===== config.mk =====
export PLATFORM = asap7
export DESIGN_NAME = execute_stage_flat
export DESIGN_NICKNAME = d
export VERILOG_FILES = /design/src/rtl/execute_stage_if.sv /design/src/rtl/execute_stage.sv /design/src/flat_wrapper.sv
export SDC_FILE = /design/constraint.sdc
export NUM_CORES = 1
export LEC_CHECK = 0
export BUFFER_PORTS_ARGS = -buffer_cell BUFx2_ASAP7_75t_R
export CAP_MARGIN = 20
export CORE_ASPECT_RATIO = 0.75
export CORE_MARGIN = 1.5
export CORE_UTILIZATION = 45
export CORNER = WC
export CTS_BUF_LIST = BUFx8_ASAP7_75t_R
export CTS_CLUSTER_DIAMETER = 10
export DETAILED_ROUTE_END_ITERATION = 7
export PLACE_DENSITY = 0.71
export REMOVE_ABC_BUFFERS = 1
export SYNTH_ARGS = -nofsm -noshare
export SYNTH_HDL_FRONTEND = slang
export SYNTH_SLANG_ARGS = --single-unit

===== constraint.sdc =====
# times in ps, capacitances in fF
create_clock -name clk -period 1090 [get_ports clk]
set_input_delay 163.5 -clock clk [delete_from_list [all_inputs] [get_ports clk]]
set_output_delay 163.5 -clock clk [all_outputs]
set_load 0.5 [all_outputs]

===== src/rtl/execute_stage_if.sv =====
// ID/EX -> execute stage -> EX/MEM signal bundle.
// The master drives the ID/EX fields. The slave is the execute stage.
interface execute_stage_if;
  logic [31:0] pcAdded;
  logic [31:0] Read1;
  logic [31:0] Read2;
  logic [31:0] i16_0Extended;
  logic [4:0]  i20_16;
  logic [4:0]  i15_11;
  logic        regDst;
  logic        aluSrc;
  logic        branch;
  logic        memWrite;
  logic        memRead;
  logic        regWrite;
  logic        memToReg;
  logic [2:0]  aluOp;

  logic [31:0] outBranchTarget;
  logic [31:0] outAluResult;
  logic        outZero;
  logic [31:0] outRead2;
  logic [4:0]  outWriteReg;
  logic        outBranch;
  logic        outMemWrite;
  logic        outMemRead;
  logic        outRegWrite;
  logic        outMemToReg;
  logic        exBusy;

  modport master (
    output pcAdded, Read1, Read2, i16_0Extended, i20_16, i15_11,
           regDst, aluSrc, branch, memWrite, memRead, regWrite, memToReg, aluOp,
    input  outBranchTarget, outAluResult, outZero, outRead2, outWriteReg,
           outBranch, outMemWrite, outMemRead, outRegWrite, outMemToReg, exBusy
  );

  modport slave (
    input  pcAdded, Read1, Read2, i16_0Extended, i20_16, i15_11,
           regDst, aluSrc, branch, memWrite, memRead, regWrite, memToReg, aluOp,
    output outBranchTarget, outAluResult, outZero, outRead2, outWriteReg,
           outBranch, outMemWrite, outMemRead, outRegWrite, outMemToReg, exBusy
  );
endinterface


===== src/rtl/execute_stage.sv =====
// MIPS execute stage: this block computes the ALU result and the branch target and registers them into EX/MEM.
// Defining EX_MULT_EN adds a 32-cycle shift-add multiplier for funct 011000.
module execute_stage (
  input  logic          clk,
  input  logic          rst,
  input  logic          stall,
  input  logic          flush,
  execute_stage_if.slave ex
);

  typedef struct packed {
    logic [31:0] branchTarget;
    logic [31:0] aluResult;
    logic        zero;
    logic [31:0] read2;
    logic [4:0]  writeReg;
    logic        branch;
    logic        memWrite;
    logic        memRead;
    logic        regWrite;
    logic        memToReg;
  } exMemT;

  exMemT       exMemQ;
  exMemT       loadVal;
  logic [31:0] opB;
  logic [5:0]  funct;
  logic [31:0] sum;
  logic [31:0] diff;
  logic [31:0] sltRes;
  logic [31:0] aluResult;

  always_comb begin
    opB    = ex.aluSrc ? ex.i16_0Extended : ex.Read2;
    funct  = ex.i16_0Extended[5:0];
    sum    = ex.Read1 + opB;
    diff   = ex.Read1 - opB;
    sltRes = {31'b0, ($signed(ex.Read1) < $signed(opB))};

    aluResult = '0;
    case (ex.aluOp)
      3'b000:  aluResult = sum;
      3'b001:  aluResult = diff;
      3'b011:  aluResult = ex.Read1 & opB;
      3'b100:  aluResult = ex.Read1 | opB;
      3'b101:  aluResult = sltRes;
      3'b010: begin
        case (funct)
          6'b100000: aluResult = sum;
          6'b100010: aluResult = diff;
          6'b100100: aluResult = ex.Read1 & opB;
          6'b100101: aluResult = ex.Read1 | opB;
          6'b101010: aluResult = sltRes;
          default:   aluResult = '0;
        endcase
      end
      default: aluResult = '0;
    endcase

    loadVal              = '0;
    loadVal.branchTarget = ex.pcAdded + (ex.i16_0Extended << 2);
    loadVal.aluResult    = aluResult;
    loadVal.zero         = (aluResult == 32'd0);
    loadVal.read2        = ex.Read2;
    loadVal.writeReg     = ex.regDst ? ex.i15_11 : ex.i20_16;
    loadVal.branch       = ex.branch;
    loadVal.memWrite     = ex.memWrite;
    loadVal.memRead      = ex.memRead;
    loadVal.regWrite     = ex.regWrite;
    loadVal.memToReg     = ex.memToReg;
  end

`ifdef EX_MULT_EN
  typedef enum logic [1:0] {StIdle, StMul, StDone} mulStateT;

  mulStateT    mulState;
  logic [5:0]  mulCount;
  logic [31:0] mulAcc;
  logic [31:0] mulMcand;
  logic [31:0] mulMplier;
  exMemT       mulHold;
  exMemT       mulCapture;
  logic        multDecoded;

  assign multDecoded = (ex.aluOp == 3'b010) && (funct == 6'b011000);

  // Only the low 32 product bits are kept, so a 32-bit accumulator is exact.
  always_comb begin
    mulCapture           = mulHold;
    mulCapture.aluResult = mulAcc;
    mulCapture.zero      = (mulAcc == 32'd0);
  end

  assign ex.exBusy = ((mulState == StIdle) && multDecoded) || (mulState == StMul);

  always_ff @(posedge clk) begin
    if (rst) begin
      exMemQ    <= '0;
      mulState  <= StIdle;
      mulCount  <= '0;
      mulAcc    <= '0;
      mulMcand  <= '0;
      mulMplier <= '0;
      mulHold   <= '0;
    end else if (flush) begin
      exMemQ   <= '0;
      mulState <= StIdle;
    end else begin
      case (mulState)
        StIdle: begin
          if (!stall) begin
            if (multDecoded) begin
              exMemQ    <= '0;
              mulHold   <= loadVal;
              mulAcc    <= '0;
              mulMcand  <= ex.Read1;
              mulMplier <= opB;
              mulCount  <= '0;
              mulState  <= StMul;
            end else begin
              exMemQ <= loadVal;
            end
          end
        end
        StMul: begin
          // The multiplier keeps iterating under stall; only EX/MEM holds.
          if (!stall) exMemQ <= '0;
          mulAcc    <= mulAcc + (mulMplier[0] ? mulMcand : 32'd0);
          mulMcand  <= mulMcand << 1;
          mulMplier <= mulMplier >> 1;
          mulCount  <= mulCount + 6'd1;
          if (mulCount == 6'd31) mulState <= StDone;
        end
        StDone: begin
          if (!stall) begin
            exMemQ   <= mulCapture;
            mulState <= StIdle;
          end
        end
        default: mulState <= StIdle;
      endcase
    end
  end
`else
  assign ex.exBusy = 1'b0;

  always_ff @(posedge clk) begin
    if (rst) begin
      exMemQ <= '0;
    end else if (flush) begin
      exMemQ <= '0;
    end else if (!stall) begin
      exMemQ <= loadVal;
    end
  end
`endif

  assign ex.outBranchTarget = exMemQ.branchTarget;
  assign ex.outAluResult    = exMemQ.aluResult;
  assign ex.outZero         = exMemQ.zero;
  assign ex.outRead2        = exMemQ.read2;
  assign ex.outWriteReg     = exMemQ.writeReg;
  assign ex.outBranch       = exMemQ.branch;
  assign ex.outMemWrite     = exMemQ.memWrite;
  assign ex.outMemRead      = exMemQ.memRead;
  assign ex.outRegWrite     = exMemQ.regWrite;
  assign ex.outMemToReg     = exMemQ.memToReg;

endmodule


===== src/flat_wrapper.sv =====
// flat-port wrapper written by rule: the top's interface ports become plain ports
module execute_stage_flat 
  (clk, rst, stall, flush, ex_pcAdded, ex_Read1, ex_Read2, ex_i16_0Extended, ex_i20_16, ex_i15_11, ex_regDst, ex_aluSrc, ex_branch, ex_memWrite, ex_memRead, ex_regWrite, ex_memToReg, ex_aluOp, ex_outBranchTarget, ex_outAluResult, ex_outZero, ex_outRead2, ex_outWriteReg, ex_outBranch, ex_outMemWrite, ex_outMemRead, ex_outRegWrite, ex_outMemToReg, ex_exBusy);
  execute_stage_if ex_i ();
  input  logic clk;
  input  logic rst;
  input  logic stall;
  input  logic flush;
  input wire logic [$bits(ex_i.pcAdded)-1:0] ex_pcAdded;
  input wire logic [$bits(ex_i.Read1)-1:0] ex_Read1;
  input wire logic [$bits(ex_i.Read2)-1:0] ex_Read2;
  input wire logic [$bits(ex_i.i16_0Extended)-1:0] ex_i16_0Extended;
  input wire logic [$bits(ex_i.i20_16)-1:0] ex_i20_16;
  input wire logic [$bits(ex_i.i15_11)-1:0] ex_i15_11;
  input wire logic [$bits(ex_i.regDst)-1:0] ex_regDst;
  input wire logic [$bits(ex_i.aluSrc)-1:0] ex_aluSrc;
  input wire logic [$bits(ex_i.branch)-1:0] ex_branch;
  input wire logic [$bits(ex_i.memWrite)-1:0] ex_memWrite;
  input wire logic [$bits(ex_i.memRead)-1:0] ex_memRead;
  input wire logic [$bits(ex_i.regWrite)-1:0] ex_regWrite;
  input wire logic [$bits(ex_i.memToReg)-1:0] ex_memToReg;
  input wire logic [$bits(ex_i.aluOp)-1:0] ex_aluOp;
  output wire logic [$bits(ex_i.outBranchTarget)-1:0] ex_outBranchTarget;
  output wire logic [$bits(ex_i.outAluResult)-1:0] ex_outAluResult;
  output wire logic [$bits(ex_i.outZero)-1:0] ex_outZero;
  output wire logic [$bits(ex_i.outRead2)-1:0] ex_outRead2;
  output wire logic [$bits(ex_i.outWriteReg)-1:0] ex_outWriteReg;
  output wire logic [$bits(ex_i.outBranch)-1:0] ex_outBranch;
  output wire logic [$bits(ex_i.outMemWrite)-1:0] ex_outMemWrite;
  output wire logic [$bits(ex_i.outMemRead)-1:0] ex_outMemRead;
  output wire logic [$bits(ex_i.outRegWrite)-1:0] ex_outRegWrite;
  output wire logic [$bits(ex_i.outMemToReg)-1:0] ex_outMemToReg;
  output wire logic [$bits(ex_i.exBusy)-1:0] ex_exBusy;
  assign ex_i.pcAdded = ex_pcAdded;
  assign ex_i.Read1 = ex_Read1;
  assign ex_i.Read2 = ex_Read2;
  assign ex_i.i16_0Extended = ex_i16_0Extended;
  assign ex_i.i20_16 = ex_i20_16;
  assign ex_i.i15_11 = ex_i15_11;
  assign ex_i.regDst = ex_regDst;
  assign ex_i.aluSrc = ex_aluSrc;
  assign ex_i.branch = ex_branch;
  assign ex_i.memWrite = ex_memWrite;
  assign ex_i.memRead = ex_memRead;
  assign ex_i.regWrite = ex_regWrite;
  assign ex_i.memToReg = ex_memToReg;
  assign ex_i.aluOp = ex_aluOp;
  assign ex_outBranchTarget = ex_i.outBranchTarget;
  assign ex_outAluResult = ex_i.outAluResult;
  assign ex_outZero = ex_i.outZero;
  assign ex_outRead2 = ex_i.outRead2;
  assign ex_outWriteReg = ex_i.outWriteReg;
  assign ex_outBranch = ex_i.outBranch;
  assign ex_outMemWrite = ex_i.outMemWrite;
  assign ex_outMemRead = ex_i.outMemRead;
  assign ex_outRegWrite = ex_i.outRegWrite;
  assign ex_outMemToReg = ex_i.outMemToReg;
  assign ex_exBusy = ex_i.exBusy;
  execute_stage u_core (.clk(clk), .rst(rst), .stall(stall), .flush(flush), .ex(ex_i));
endmodule

# == Word-level counts from Yosys, hierarchy flattened ==
# Index checks and enable logic that the tools add are counted.
# totals
regBits,107
output_inout_bits,108
input_bits,152
# op_classes
order_cmp,1
n_eq_ne,10
addsub,3
bitwise_logic,2
n_reduce_logical,3
muxes,4
# ops
operator,count
32-bit one-hot mux with 6 select lines,1
32-bit one-hot mux with 5 select lines,1
32-bit adder,2
32-bit AND,1
32-bit logical NOT,1
32-bit less-than comparator,1
32-bit 2-to-1 mux,1
32-bit bitwise OR,1
32-bit subtractor,1
6-bit == test (second input constant),5
3-bit by 2-bit == test with 1-bit output (second input constant),2
3-bit == test (second input constant),2
5-bit 2-to-1 mux,1
3-bit by 1-bit == test with 1-bit output (second input constant),1
3-bit logical NOT,1
2-bit OR reduction,1

# == Logic depth before layout (Yosys ltp) ==
# Gate-level depths: netlist of the first run.
# depth
word_depth,5
mapped_depth,27
depth_no_buf,23

# == Least setup slack after synthesis of the first run ==
# OpenSTA, ideal clock, no wires.
# synth_timing
path_type,input port to flip-flop
from,input port ex_aluSrc
to,"register u_core.exMemQ, in the netlist u_core.ex.outZero"
required_time_ps,1062.7
slack_ps,-137.0
arrival_ps,1199.7
stages,26
setup_ps,27.3
n_path_buf,3
path_cell_list,INVx2 > BUFx3 > BUFx3 > AOI21x1 > XNOR2x2 > OR3x1 > AOI22x1 > AO31x2 > AO31x2 > AO221x1 > MAJx2 > NAND2x1 > OA21x2 > FAx1 > INVx1 > AO33x2 > AO21x1 > AOI211x1 > INVx1 > OR5x1 > NOR3x1 > AND5x1 > AND5x1 > AND5x1 > AO32x1 > BUFx3
# synth_between
elab_chain_len,5
# synth_lines
item,line,rtl
from (decl),flat_wrapper.sv:16,input wire logic [$bits(ex_i.aluSrc)-1:0] ex_aluSrc;
32-bit 2-to-1 mux (*),execute_stage.sv:34,opB = ex.aluSrc ? ex.i16_0Extended : ex.Read2;
"32-bit subtractor, or another cell as far along",execute_stage.sv:37,diff = ex.Read1 - opB;
32-bit one-hot mux with 5 select lines,execute_stage.sv:48,case (funct)
32-bit one-hot mux with 6 select lines (*),execute_stage.sv:41,case (ex.aluOp)
32-bit logical NOT (*),execute_stage.sv:63,loadVal.zero = (aluResult == 32'd0);
to (signal assigned),execute_stage.sv:153,exMemQ <= loadVal;
to (decl),execute_stage.sv:24,exMemT exMemQ;
# Every way passes the cells marked *; elsewhere a longest branch is shown, timed or not.
# A chain may end at the register's enable or synchronous reset.

# == Final worst setup path of the first run ==
# Ends and elaborated chain as after synthesis.

==> results of run 1 <==
-- worst max path at each step --
stage                         start                 to  slack [ps]  cells after the start
final                     ex_aluSrc  u_core.ex.outZero          17                     24
after global routing      ex_aluSrc  u_core.ex.outZero         -14                     25
after global placement    ex_aluSrc  u_core.ex.outZero        -132                     25
after detailed placement  ex_aluSrc  u_core.ex.outZero        -148                     25
after CTS                 ex_aluSrc  u_core.ex.outZero           1                     26
after floorplan           ex_aluSrc  u_core.ex.outZero         -92                     23
-- layout by cell type, fill, tap and decap left out, drive strengths merged, types with 4 or more instances in the layout --
cell type  Yosys  layout
AOI22          9       9
AOI21         23      23
AND5           9       9
XNOR2         65      65
OA211        123     123
AND3          42      42
BUF          181     511
OR5            6       6
AND2         170     170
OA21          37      37
NOR2          37      37
AO221         41      41
AOI211        13      13
NAND2         92      92
OR3           22      22
AO222          6       6
OR4           14      14
FA             5       5
XOR2          54      54
OR2           45      45
MAJ           89      89
AO21         129     129
AO22          12      12
AO32          12      12
INV          178     183
OAI21         28      28
AOI221         5       5
AO31          12      12
DFFHQN       107     107
AND4          20      20
NOR3           4       4
-- layer usage --
metal / track usage [%] / vias to the layer above / part of all wire [%]
M5: 3.39 / 2 / 4.9
M7: 0 / - / 0
M1: - / 6169 / -
M2: 26.6 / 8541 / 39
M3: 20.2 / 1130 / 43
M4: 4.51 / 193 / 13
M6: 0 / 0 / 0
-- timing repair --
action | 4_1_cts | 5_1_grt
gates cloned | 1 | 1
pin swaps | 4 | 24
setup endpoints to repair | 1 | 1
setup buffers | 7 | 8
resized for setup | 23 | 15
-- through the flow --
step / utilization, % / setup TNS, ps / total power [uW]
after floorplan: - / -91.9 / 229
after global placement: 52.0 / -132 / 282
after detailed placement: 52.0 / -148 / 284
after CTS: 53.0 / 0 / 346
after global routing: 53.4 / -13.6 / 360
final: 53.4 / 0 / 348
-- power by group through the flow --
stage / Combinational (uW) / Clock, uW / Sequential, uW
3_3_place_gp: 180 / 0 / 102
4_1_cts: 183 / 64.0 / 99.1
3_5_place_dp: 181 / 0 / 102
6_report: 186 / 63.2 / 99.0
5_1_grt: 194 / 67.1 / 99.2
2_1_floorplan: 127 / 0 / 102
-- critical path, delay by kind of cell --
family	cells	cell delay (ps)
AO/OA/AOI/OAI	11	453
AND/OR/NAND/NOR	8	370
buffers and inverters	3	76
adder cells (fa/ha/maj)	2	74
-- cells by family (layout without fill, tap and decap cells) --
logic type      Yosys count  count (layout)
buf+inv                 359             696
compound gates          462             462
xor+xnor                119             119
flops                   107             107
fa+ha+maj                94              94
other cells               1               1
simple gates            464             464
-- state kept, by name, indices dropped and copies added (netlist names) --
| signal | cells |
|---|---|
| u_core.ex.outWriteReg | 5 |
| u_core.ex.outRegWrite | 1 |
| u_core.ex.outMemToReg | 1 |
| u_core.ex.outMemRead | 1 |
| u_core.ex.outBranchTarget | 32 |
| u_core.ex.outZero | 1 |
| u_core.ex.outBranch | 1 |
| u_core.ex.outRead2 | 32 |
| u_core.ex.outMemWrite | 1 |
| u_core.ex.outAluResult | 32 |
-- area by class of cell --
type	instances	share of cell area [%]
Multi-Input combinational cell	1139	60.6
Timing Repair Buffer	502	18.1
Sequential cell	107	14.6
Inverter	178	3.67
Tap cell	128	1.74
Clock buffer	9	0.736
Clock inverter	7	0.538
Tie cell	1	0.0204
==> metrics.md, run 1 <==
| Metric | Value |
|---|---|
| Worst r2r dst | u_core.ex.outBranchTarget[6] |
| Full die area | 535 um^2 |
| Switching pwr | 126 uW |
| Chip height | 20.4 um |
| Placed Cells | 2,038 |
| Routed Antenna Nets | 0 |
| Slew margin rel. | 29.5% |
| Final worst-path cycle share | 98.5% |
| Share of cells above drive strength 1 | 59.0% |
| Placed Area | 208 um^2 |
| Synthesized instance count | 1,606 |
| Endpoint class of the critical path | flip-flop |
| Worst Hold Path Cells | 1 |
| CP arrival | 1140 ps |
| Final Hold Fails | 0 |
| Post-synthesis compound-gate area fraction | 30.2% |
| Slew @ Worst Pin | 226 ps |
| Leak Pwr | 2.54 uW |
| Internal cell power | 220 uW |
| YS warnings | 1 |
| Initial DRC count | 386 |
| Xor-xnor portion of the synthesized cell area | 10.5% |
| Fillers | 2,173 |
| Final instance count without filler cells | 2,071 |
| Clock Power Share | 18.1% |
| Antenna cell count | 0 |
| I/O pin total | 260 |
| Post-layout instance area | 214 um^2 |
| R2r startpoint | u_core.ex.outBranchTarget[6] |
| Post-layout min period | 1073 ps |
| Setup violations, final | 0 |
| Largest net degree at the start of global routing | 104 |
| Syn Std Cell Area | 182 um^2 |
| Worst vdd ir | 0.000640 V |
| Startpoint Class | input pin |
| All-Layer GR Usage | 11.2% |
| Worst endpoint required time | 1157 ps |
| M2 Wirelength | 2.01 mm |
| Outcome | finished, final reports clean |
| Hpwl dp | 4.16 mm |
| Syn-to-layout area delta | 17.5% |
| Routed M4 length | 670 um |
| First-pass GRT wire length | 7.61 mm |
| Clk pin slew, worst setup/hold paths | 32 ps |
| Adder-Cell Fraction of Synth Area | 6.98% |
| Largest family of logic cells by synthesized area | compound AO/OA/AOI/OAI gates |
| RSZ-0062 raised after global routing | true |
| Fin nets | 2,095 |
| Synth cell types | 51 |
| Most common cell on crit path | AND5x1 |
| Seq/Total Area, Yosys | 17.1% |
| Root Buffer Master | BUFx8 |
| Top_reg_cell synth | DFFHQNx1 |
| Max-cap violations | 0 |
| Net Sw Frac | 36.2% |
| GP Congestion | 0.621 |
| Biggest area consumer among synthesized cells | DFFHQNx1 |
| Simple-Gate Fraction of Synth Area | 23.2% |
| Worst setup margin | 16.6 ps |
| Total congestion overflow | 0 |
| Port-buffer cells | 258 |
| Hold Buf Count CTS | 0 |
| WS Path Type | input pin to flip-flop |
| Reg2Reg Depth | 4 |
| Fmax | 932 MHz |
| Post-synth top area share | 17.1% |
| Max Buffers Root-to-Sink | 2 |
| Residual DRC count | 0 |
| Setup WS pre-CTS | -148 ps |
| Worst hold margin | 90.3 ps |
| Worst hold endpoint | u_core.ex.outAluResult[23] |
| Mapped Avg Cell Area | 0.113 um^2 |
| Seq pwr share | 28.4% |
| Most frequent cell after synthesis | INVx1 |
| Delay of the slowest cell on the worst path | 77 ps |
| Num rows | 64 |
| Slew Viols, Final | 0 |
| Clock Sinks | 107 |
| CTS tree | done |
| Post-synthesis async set-or-reset flop share | 0% |
| Vias per Instance | 7.74 |
| Avg WL per Cell | 2.47 um |
| Yosys reg bits | 107 |
| Commonest cells in the netlist | INVx1 (177), AND2x2 (169), BUFx2 (167), AO21x1 (127), OA211x2 (123) |
| Hold wc startpoint | u_core.ex.outAluResult[23] |
| Final WL | 5.12 mm |
| Sequential cell area | 31.2 um^2 |
| Synth top area cells | DFFHQNx1 (17%), AND2x2 (8.1%), OA211x2 (7.9%), BUFx2 (6.7%), MAJx2 (6.4%) |
| Clock Latency Late Sink | 87 ps |
| Area of the multi-input gates | 130 um^2 |
| R2R setup slack | 892 ps |
| Num CTS Buffers | 9 |
| CP Cell Sequence | BUFx4f > AND2x4 > AO32x1 > AO221x1 > OR3x1 > AOI22x1 > AO31x2 > AO31x2 > AO221x1 > MAJx2 > NAND2x1 > OA21x2 > FAx1 > INVx1 > AO33x2 > AO21x1 > AOI211x1 > INVx1 > OR5x1 > NOR3x1 > AND5x1 > AND5x1 > AND5x1 > AO32x1 |
| M3 wire len | 2.19 mm |
| Peak fanout along the critical path | 6 |
| Comb power frac | 53.4% |
| Drt pass-1 iters | 4 |
| Number of global-route vias before repair | 14,376 |
| Skew final | 0 ps |
| Crit-path slowest cell | OR5x1 |
| Via count | 16,035 |
| PwrDens | 1630 nW/um^2 |
| Placeable Area | 400 um^2 |
| Die Width | 26.2 um |
| Worst hold path type | flip-flop to flip-flop |
| CTS H-tree depth | 3 |
| Starting Density | 45.5% |
(Power assumes the default switching activity.)
==> run 2, diff against run 1 <==
--- a/config.mk
+++ b/config.mk
@@ -14,7 +14,7 @@
 export CTS_BUF_LIST = BUFx8_ASAP7_75t_R
 export CTS_CLUSTER_DIAMETER = 10
 export DETAILED_ROUTE_END_ITERATION = 7
-export PLACE_DENSITY = 0.71
+export PLACE_DENSITY = 0.68
 export REMOVE_ABC_BUFFERS = 1
 export SYNTH_ARGS = -nofsm -noshare
 export SYNTH_HDL_FRONTEND = slang
==> constraint.sdc (replaced) <==
# times in ps, capacitances in fF
create_clock -name clk -period 1080 [get_ports clk]
set_input_delay 162 -clock clk [delete_from_list [all_inputs] [get_ports clk]]
set_output_delay 162 -clock clk [all_outputs]
set_load 0.5 [all_outputs]
==> run 2 against run 1 <==
Effect of this change:
- sequential power is essentially flat
- clock skew is the same
- register-to-register slack lost 9 ps
- global-route usage is essentially flat
- combinational power is essentially flat
- non-clock buffer count shrank 3
- hold slack lost 2.7 ps
- via count shrank 0.65%
- worst setup slack lost 9.8 ps
- largest cell class unchanged
- critical path type unchanged
- critical path depth grew 1
==> metrics.md, run 2 (same netlist as run 1, synthesis figures left out) <==
| Metric | Value |
|---|---|
| Outcome | finished, final reports clean |
| Placed Cells | 2,036 (-0.098%) |
| Hold wc startpoint | u_core.ex.outAluResult[23] |
| Post-layout min period | 1073 ps |
| Most common cell after layout, fill and taps aside | BUFx2 |
| Final WL | 5.11 mm (-0.31%) |
| Final worst-path cycle share | 99.4% |
| Leak Pwr | 2.51 uW (-1.1%) |
| GP Congestion | 0.616 (-0.85%) |
| Total congestion overflow | 0 (unchanged) |
| Reg2Reg Depth | 4 (unchanged) |
| Die Width | 26.2 um (unchanged) |
| Worst setup margin | 6.80 ps (-9.82 ps) |
| Worst hold margin | 87.6 ps (-2.70 ps) |
| First-pass GRT wire length | 7.60 mm (-0.13%) |
| Clk pin slew, worst setup/hold paths | 30 ps (-2 ps) |
| Via count | 15,930 (-0.65%) |
| Setup WS pre-CTS | -155 ps (-6.50 ps) |
| Routed Antenna Nets | 0 (unchanged) |
| Final Hold Fails | 0 (unchanged) |
| Peak fanout along the critical path | 7 (+1) |
| Worst r2r dst | u_core.ex.outBranchTarget[29] |
| I/O pin total | 260 (unchanged) |
| Chip height | 20.4 um (unchanged) |
| Clock Latency Late Sink | 85 ps (-2 ps) |
| Antenna cell count | 0 (unchanged) |
| Startpoint Class | input pin |
| CTS H-tree depth | 3 (unchanged) |
| Port-buffer cells | 258 (unchanged) |
| Worst vdd ir | 0.000651 V (+1.8%) |
| RSZ-0062 raised after global routing | true |
| Initial DRC count | 344 (-11%) |
| Root Buffer Master | BUFx8 |
| Num rows | 64 (unchanged) |
| Endpoint class of the critical path | flip-flop |
| R2R setup slack | 883 ps (-9 ps) |
| Power Total | 344 uW (-1.3%) |
| Share of cells above drive strength 1 | 58.7% (-0.37 points) |
| Placed Area | 208 um^2 (-0.20%) |
| Final instance count without filler cells | 2,068 (-0.14%) |
| Clock Sinks | 107 (unchanged) |
| Fin nets | 2,092 (-0.14%) |
| Starting Density | 45.5% (unchanged) |
| Residual DRC count | 0 (unchanged) |
| Worst hold endpoint | u_core.ex.outAluResult[23] |
| R2r startpoint | u_core.ex.outBranchTarget[29] |
| Post-layout instance area | 212 um^2 (-0.74%) |
| Placeable Area | 400 um^2 (unchanged) |
| Slew margin rel. | 32.0% (+2.6 points) |
| Full die area | 535 um^2 (unchanged) |
| WS Path Type | input pin to flip-flop |
| Most frequent cells in the layout | BUFx2 (474), INVx1 (179), AND2x2 (169), AO21x1 (126), OA211x2 (123) |
| Hold Buf Count CTS | 0 (unchanged) |
| CTS tree | done |
| Vias per Instance | 7.70 (-0.51%) |
| Slew @ Worst Pin | 217 ps (-8.18 ps) |
| Drt pass-1 iters | 6 (+2) |
| All-Layer GR Usage | 11.2% (about the same) |
| Setup violations, final | 0 (unchanged) |
| PwrDens | 1620 nW/um^2 (-0.53%) |
| Syn-to-layout area delta | 16.6% |
| Slew Viols, Final | 0 (unchanged) |
| Max-cap violations | 0 (unchanged) |
| Skew final | 0 ps (unchanged) |
| CP arrival | 1138 ps (-3 ps) |
| Worst hold path type | flip-flop to flip-flop |
| Number of global-route vias before repair | 14,191 (-1.3%) |
| Worst Hold Path Cells | 1 (unchanged) |
| Worst endpoint required time | 1144 ps (-13 ps) |
| Avg WL per Cell | 2.47 um (-0.17%) |
| Fmax | 932 MHz |
| Hpwl dp | 4.12 mm (-0.93%) |
| Largest net degree at the start of global routing | 104 (unchanged) |
| Num CTS Buffers | 9 (unchanged) |
| Max Buffers Root-to-Sink | 2 (unchanged) |
[run 2: per-layer routing]
layer | wire (um) | vias up | global-route usage [%] | part of all wire [%]
M4 | 692 | 202 | 4.99 | 14
M7 | 0 | - | 0 | 0
M5 | 272 | 7 | 3.60 | 5.3
M3 | 2120 | 1130 | 19.5 | 41
M1 | - | 6163 | - | -
M6 | 11 | 0 | 0 | 0.22
M2 | 2010 | 8428 | 26.8 | 39
[run 2: per-stage QoR]
step,setup TNS [ps],util [%]
after detailed placement,-155,51.9
after floorplan,-100,-
final,0,53.0
after global routing,-14.4,53.0
after CTS,0,53.0
after global placement,-143,51.9
[run 2: timing repair]
item                       CTS  global route
pin swaps                   24            14
hold endpoints to repair     0             0
setup buffers               11             2
gates cloned                 3             0
setup endpoints to repair    1             1
resized for setup           29             1
[run 2: how the worst max path moves through the flow]
stage / slack, ps / startpoint / end
after floorplan: -100 / ex_aluSrc / u_core.ex.outZero
after global placement: -143 / ex_aluSrc / u_core.ex.outZero
after detailed placement: -155 / ex_aluSrc / u_core.ex.outZero
after CTS: 4 / ex_i16_0Extended[0] / u_core.ex.outZero
after global routing: -14 / ex_aluSrc / u_core.ex.outZero
final: 7 / ex_aluSrc / u_core.ex.outZero
[run 2: worst max-delay path, stage by stage]
cell,delay [ps]
BUFx12f,25
BUFx12f,33
BUFx3,32
OAI21x1,24
XNOR2x2,40
AND4x1,50
AO221x1,44
AO31x2,41
AO31x2,40
AO221x1,48
MAJx2,40
NAND2x1,13
OA21x2,28
FAx1,32
INVx1,24
AO33x2,62
AO21x1,36
AOI211x1,23
INVx1,22
OR5x1,80
NOR3x1,22
AND5x1,56
AND5x1,54
AND5x1,56
AO32x1,38
[run 2: report_power, final]
group          switching, uW  internal (uW)  total [uW]
Combinational           86.8           97.5         186
Sequential              1.96           97.8         100
Clock                   33.6           23.9        57.5
[run 2: cell type report]
class                           count  area [um^2]
Inverter                          178         7.89
Clock inverter                      7        0.642
Tap cell                          128         3.73
Sequential cell                   107         31.2
Clock buffer                        9         1.57
Tie cell                            1       0.0437
Fill cell                        2261          188
Timing Repair Buffer              499         37.9
Multi-Input combinational cell   1139          129
==> run 3, diff against run 2 <==
--- a/config.mk
+++ b/config.mk
@@ -14,7 +14,8 @@
 export CTS_BUF_LIST = BUFx8_ASAP7_75t_R
 export CTS_CLUSTER_DIAMETER = 10
 export DETAILED_ROUTE_END_ITERATION = 7
-export PLACE_DENSITY = 0.68
+export GPL_TIMING_DRIVEN = 0
+export PLACE_DENSITY = 0.71
 export REMOVE_ABC_BUFFERS = 1
 export SYNTH_ARGS = -nofsm -noshare
 export SYNTH_HDL_FRONTEND = slang
==> constraint.sdc (replaced) <==
# times in ps, capacitances in fF
create_clock -name clk -period 890 [get_ports clk]
set_input_delay 133.5 -clock clk [delete_from_list [all_inputs] [get_ports clk]]
set_output_delay 133.5 -clock clk [all_outputs]
set_load 0.5 [all_outputs]
==> run 3 against run 2 <==
Effect of this change:
- the run now ends with setup timing unresolved
- global-route usage fell by 0.55 points
- final cell count fell by 8.4%
- clock skew did not move
- wire length fell by 4.4%
- final area fell by 4.6%
- critical path depth rose by 1
- sequential share of layout area rose by 0.70 points
- combinational power rose by 15%
==> metrics.md, run 3 (same netlist as run 1, synthesis figures left out) <==
| Metric | Value |
|---|---|
| Total congestion overflow | 0 (unchanged) |
| GP Congestion | 0.590 (-4.2%) |
| Avg WL per Cell | 2.58 um (+4.4%) |
| Most common cell on crit path | AND5x1 |
| Residual DRC count | 0 (unchanged) |
| Root Buffer Master | BUFx8 |
| Sequential cell area | 31.2 um^2 (unchanged) |
| Final WL | 4.88 mm (-4.4%) |
| Antenna cell count | 0 (unchanged) |
| Final worst-path cycle share | 125% |
| Largest net degree at the start of global routing | 53 (-49%) |
| RSZ-0062 raised after global routing | true |
| Worst hold path type | flip-flop to flip-flop |
| Final Hold Fails | 0 (unchanged) |
| Hpwl dp | 3.85 mm (-6.6%) |
| Clock Sinks | 107 (unchanged) |
| Outcome | finished, violations left |
| Startpoint Class | input pin |
| Slew @ Worst Pin | 294 ps (+76.2 ps) |
| Clk pin slew, worst setup/hold paths | 31 ps (about the same) |
| Slew Viols, Final | 0 (unchanged) |
| Number of global-route vias before repair | 13,702 (-3.4%) |
| Drt pass-1 iters | 5 (-1) |
| Die Width | 26.2 um (unchanged) |
| Placeable Area | 400 um^2 (unchanged) |
| Routed Antenna Nets | 0 (unchanged) |
| All-Layer GR Usage | 10.6% (-0.55 points) |
| Post-Route Utilization | 50.6% (-2.4 points) |
| Worst endpoint required time | 955 ps (-190 ps) |
| Initial DRC count | 402 (+17%) |
| WS Path Type | input pin to flip-flop |
| Port-buffer cells | 258 (unchanged) |
| Vias per Instance | 8.19 (+6.4%) |
| Num CTS Buffers | 9 (unchanged) |
| Full die area | 535 um^2 (unchanged) |
| Fillers | 2,220 (-1.8%) |
| CTS tree | done |
| Crit-path slowest cell | OR5x1 |
| Most common cell after layout, fill and taps aside | BUFx2 |
| PwrDens | 2020 nW/um^2 (+25%) |
| Post-layout min period | 1115 ps |
| Failing checks | setup timing |
| Num rows | 64 (unchanged) |
| CP arrival | 1180 ps (+42 ps) |
| Area of the multi-input gates | 130 um^2 (+0.21%) |
| Fin nets | 1,918 (-8.3%) |
| Leak Pwr | 2.44 uW (-2.8%) |
| Via count | 15,520 (-2.6%) |
| Setup WS pre-CTS | -531 ps (-376 ps) |
| Setup violations, final | 2 (+2) |
| Endpoint class of the critical path | flip-flop |
| Max Buffers Root-to-Sink | 2 (unchanged) |
| Peak fanout along the critical path | 7 (unchanged) |
| Worst vdd ir | 0.000775 V (+19%) |
| Most frequent cells in the layout | BUFx2 (291), INVx1 (177), AND2x2 (168), OA211x2 (123), AO21x1 (119) |
| Max-cap violations | 0 (unchanged) |
| Buffers & Inverters on Critical Path | 5 (unchanged) |
| Clock Latency Late Sink | 84 ps (about the same) |
| CTS H-tree depth | 3 (unchanged) |
| First-pass GRT wire length | 7.26 mm (-4.5%) |
| CP top delay family | compound AO/OA/AOI/OAI gates |
| Slew margin rel. | 8.23% (-24 points) |
| Starting Density | 45.5% (unchanged) |
| Skew final | 0 ps (unchanged) |
| Fmax | 897 MHz |
| Delay of the slowest cell on the worst path | 85 ps (+4 ps) |
| Worst setup margin | -225 ps (-232 ps) |
| Chip height | 20.4 um (unchanged) |
| I/O pin total | 260 (unchanged) |
| Share of cells above drive strength 1 | 55.2% (-3.5 points) |
| Syn-to-layout area delta | 11.3% |
-- run 3: cell count changes in the layout (fill, tap and decap cells not counted), sizes merged --
cell / delta
BUF: -172
INV: -2
-- run 3: through the flow --
step	cell area (um^2)	cells	total power, uW	hold slack [ps]	setup TNS (ps)
CTS	202	1884	408	89.5	-216
global placement	191	1811	328	85.8	-32477
floorplan	168	1425	281	82.2	-334
global route	203	1894	424	94.2	-248
finish	203	1894	409	88.9	-229
detailed placement	196	1833	330	88.5	-3745
-- run 3: final timing paths --
check	from	to	slack [ps]	cells after the start
setup / recovery	ex_aluSrc	u_core.ex.outZero	-225	26
hold / removal	u_core.ex.outAluResult[23]	u_core.ex.outAluResult[23]	89	1
setup reg to reg	u_core.ex.outBranchTarget[31]	u_core.ex.outBranchTarget[31]	695	3
hold reg to reg	u_core.ex.outAluResult[23]	u_core.ex.outAluResult[23]	89	1
-- run 3: final cells by class --
class	count	share of cell area (%)
clock inverters	5	0.266
repair buffers	325	13.7
multi-input cells	1139	64.0
flip-flops and latches	107	15.4
well taps	128	1.84
inverters	178	3.90
tie cells	1	0.0216
clock buffers	11	0.950
-- run 3: layer usage --
| metal | GRT usage (%) | up-vias | wire length, um |
|---|---|---|---|
| M1 | - | 5815 | - |
| M6 | 0 | 0 | 0 |
| M4 | 4.41 | 205 | 608 |
| M7 | 0 | - | 0 |
| M5 | 3.66 | 2 | 276 |
| M3 | 19.0 | 1148 | 2070 |
| M2 | 25.0 | 8350 | 1930 |
-- run 3: power breakdown --
group | internal, uW | switching, uW | total [uW]
registers | 119 | 2.37 | 121
logic | 109 | 101 | 213
clock network | 34.4 | 40.9 | 75.4
total | 263 | 145 | 409
-- run 3: worst register-to-register path, stage by stage (launching register included) --
cell and delay (ps):
DFFHQNx1 84, OR3x1 52, NAND2x1 19, OR3x1 26
-- run 3: timing repair --
| action | 4_1_cts | 5_1_grt |
|---|---|---|
| pin swaps | 29 | 18 |
| resized for setup | 22 | 9 |
| setup buffers | 32 | 10 |
| hold buffers | 0 | 0 |
| cloned | 3 | 0 |
| setup endpoints to repair | 16 | 5 |
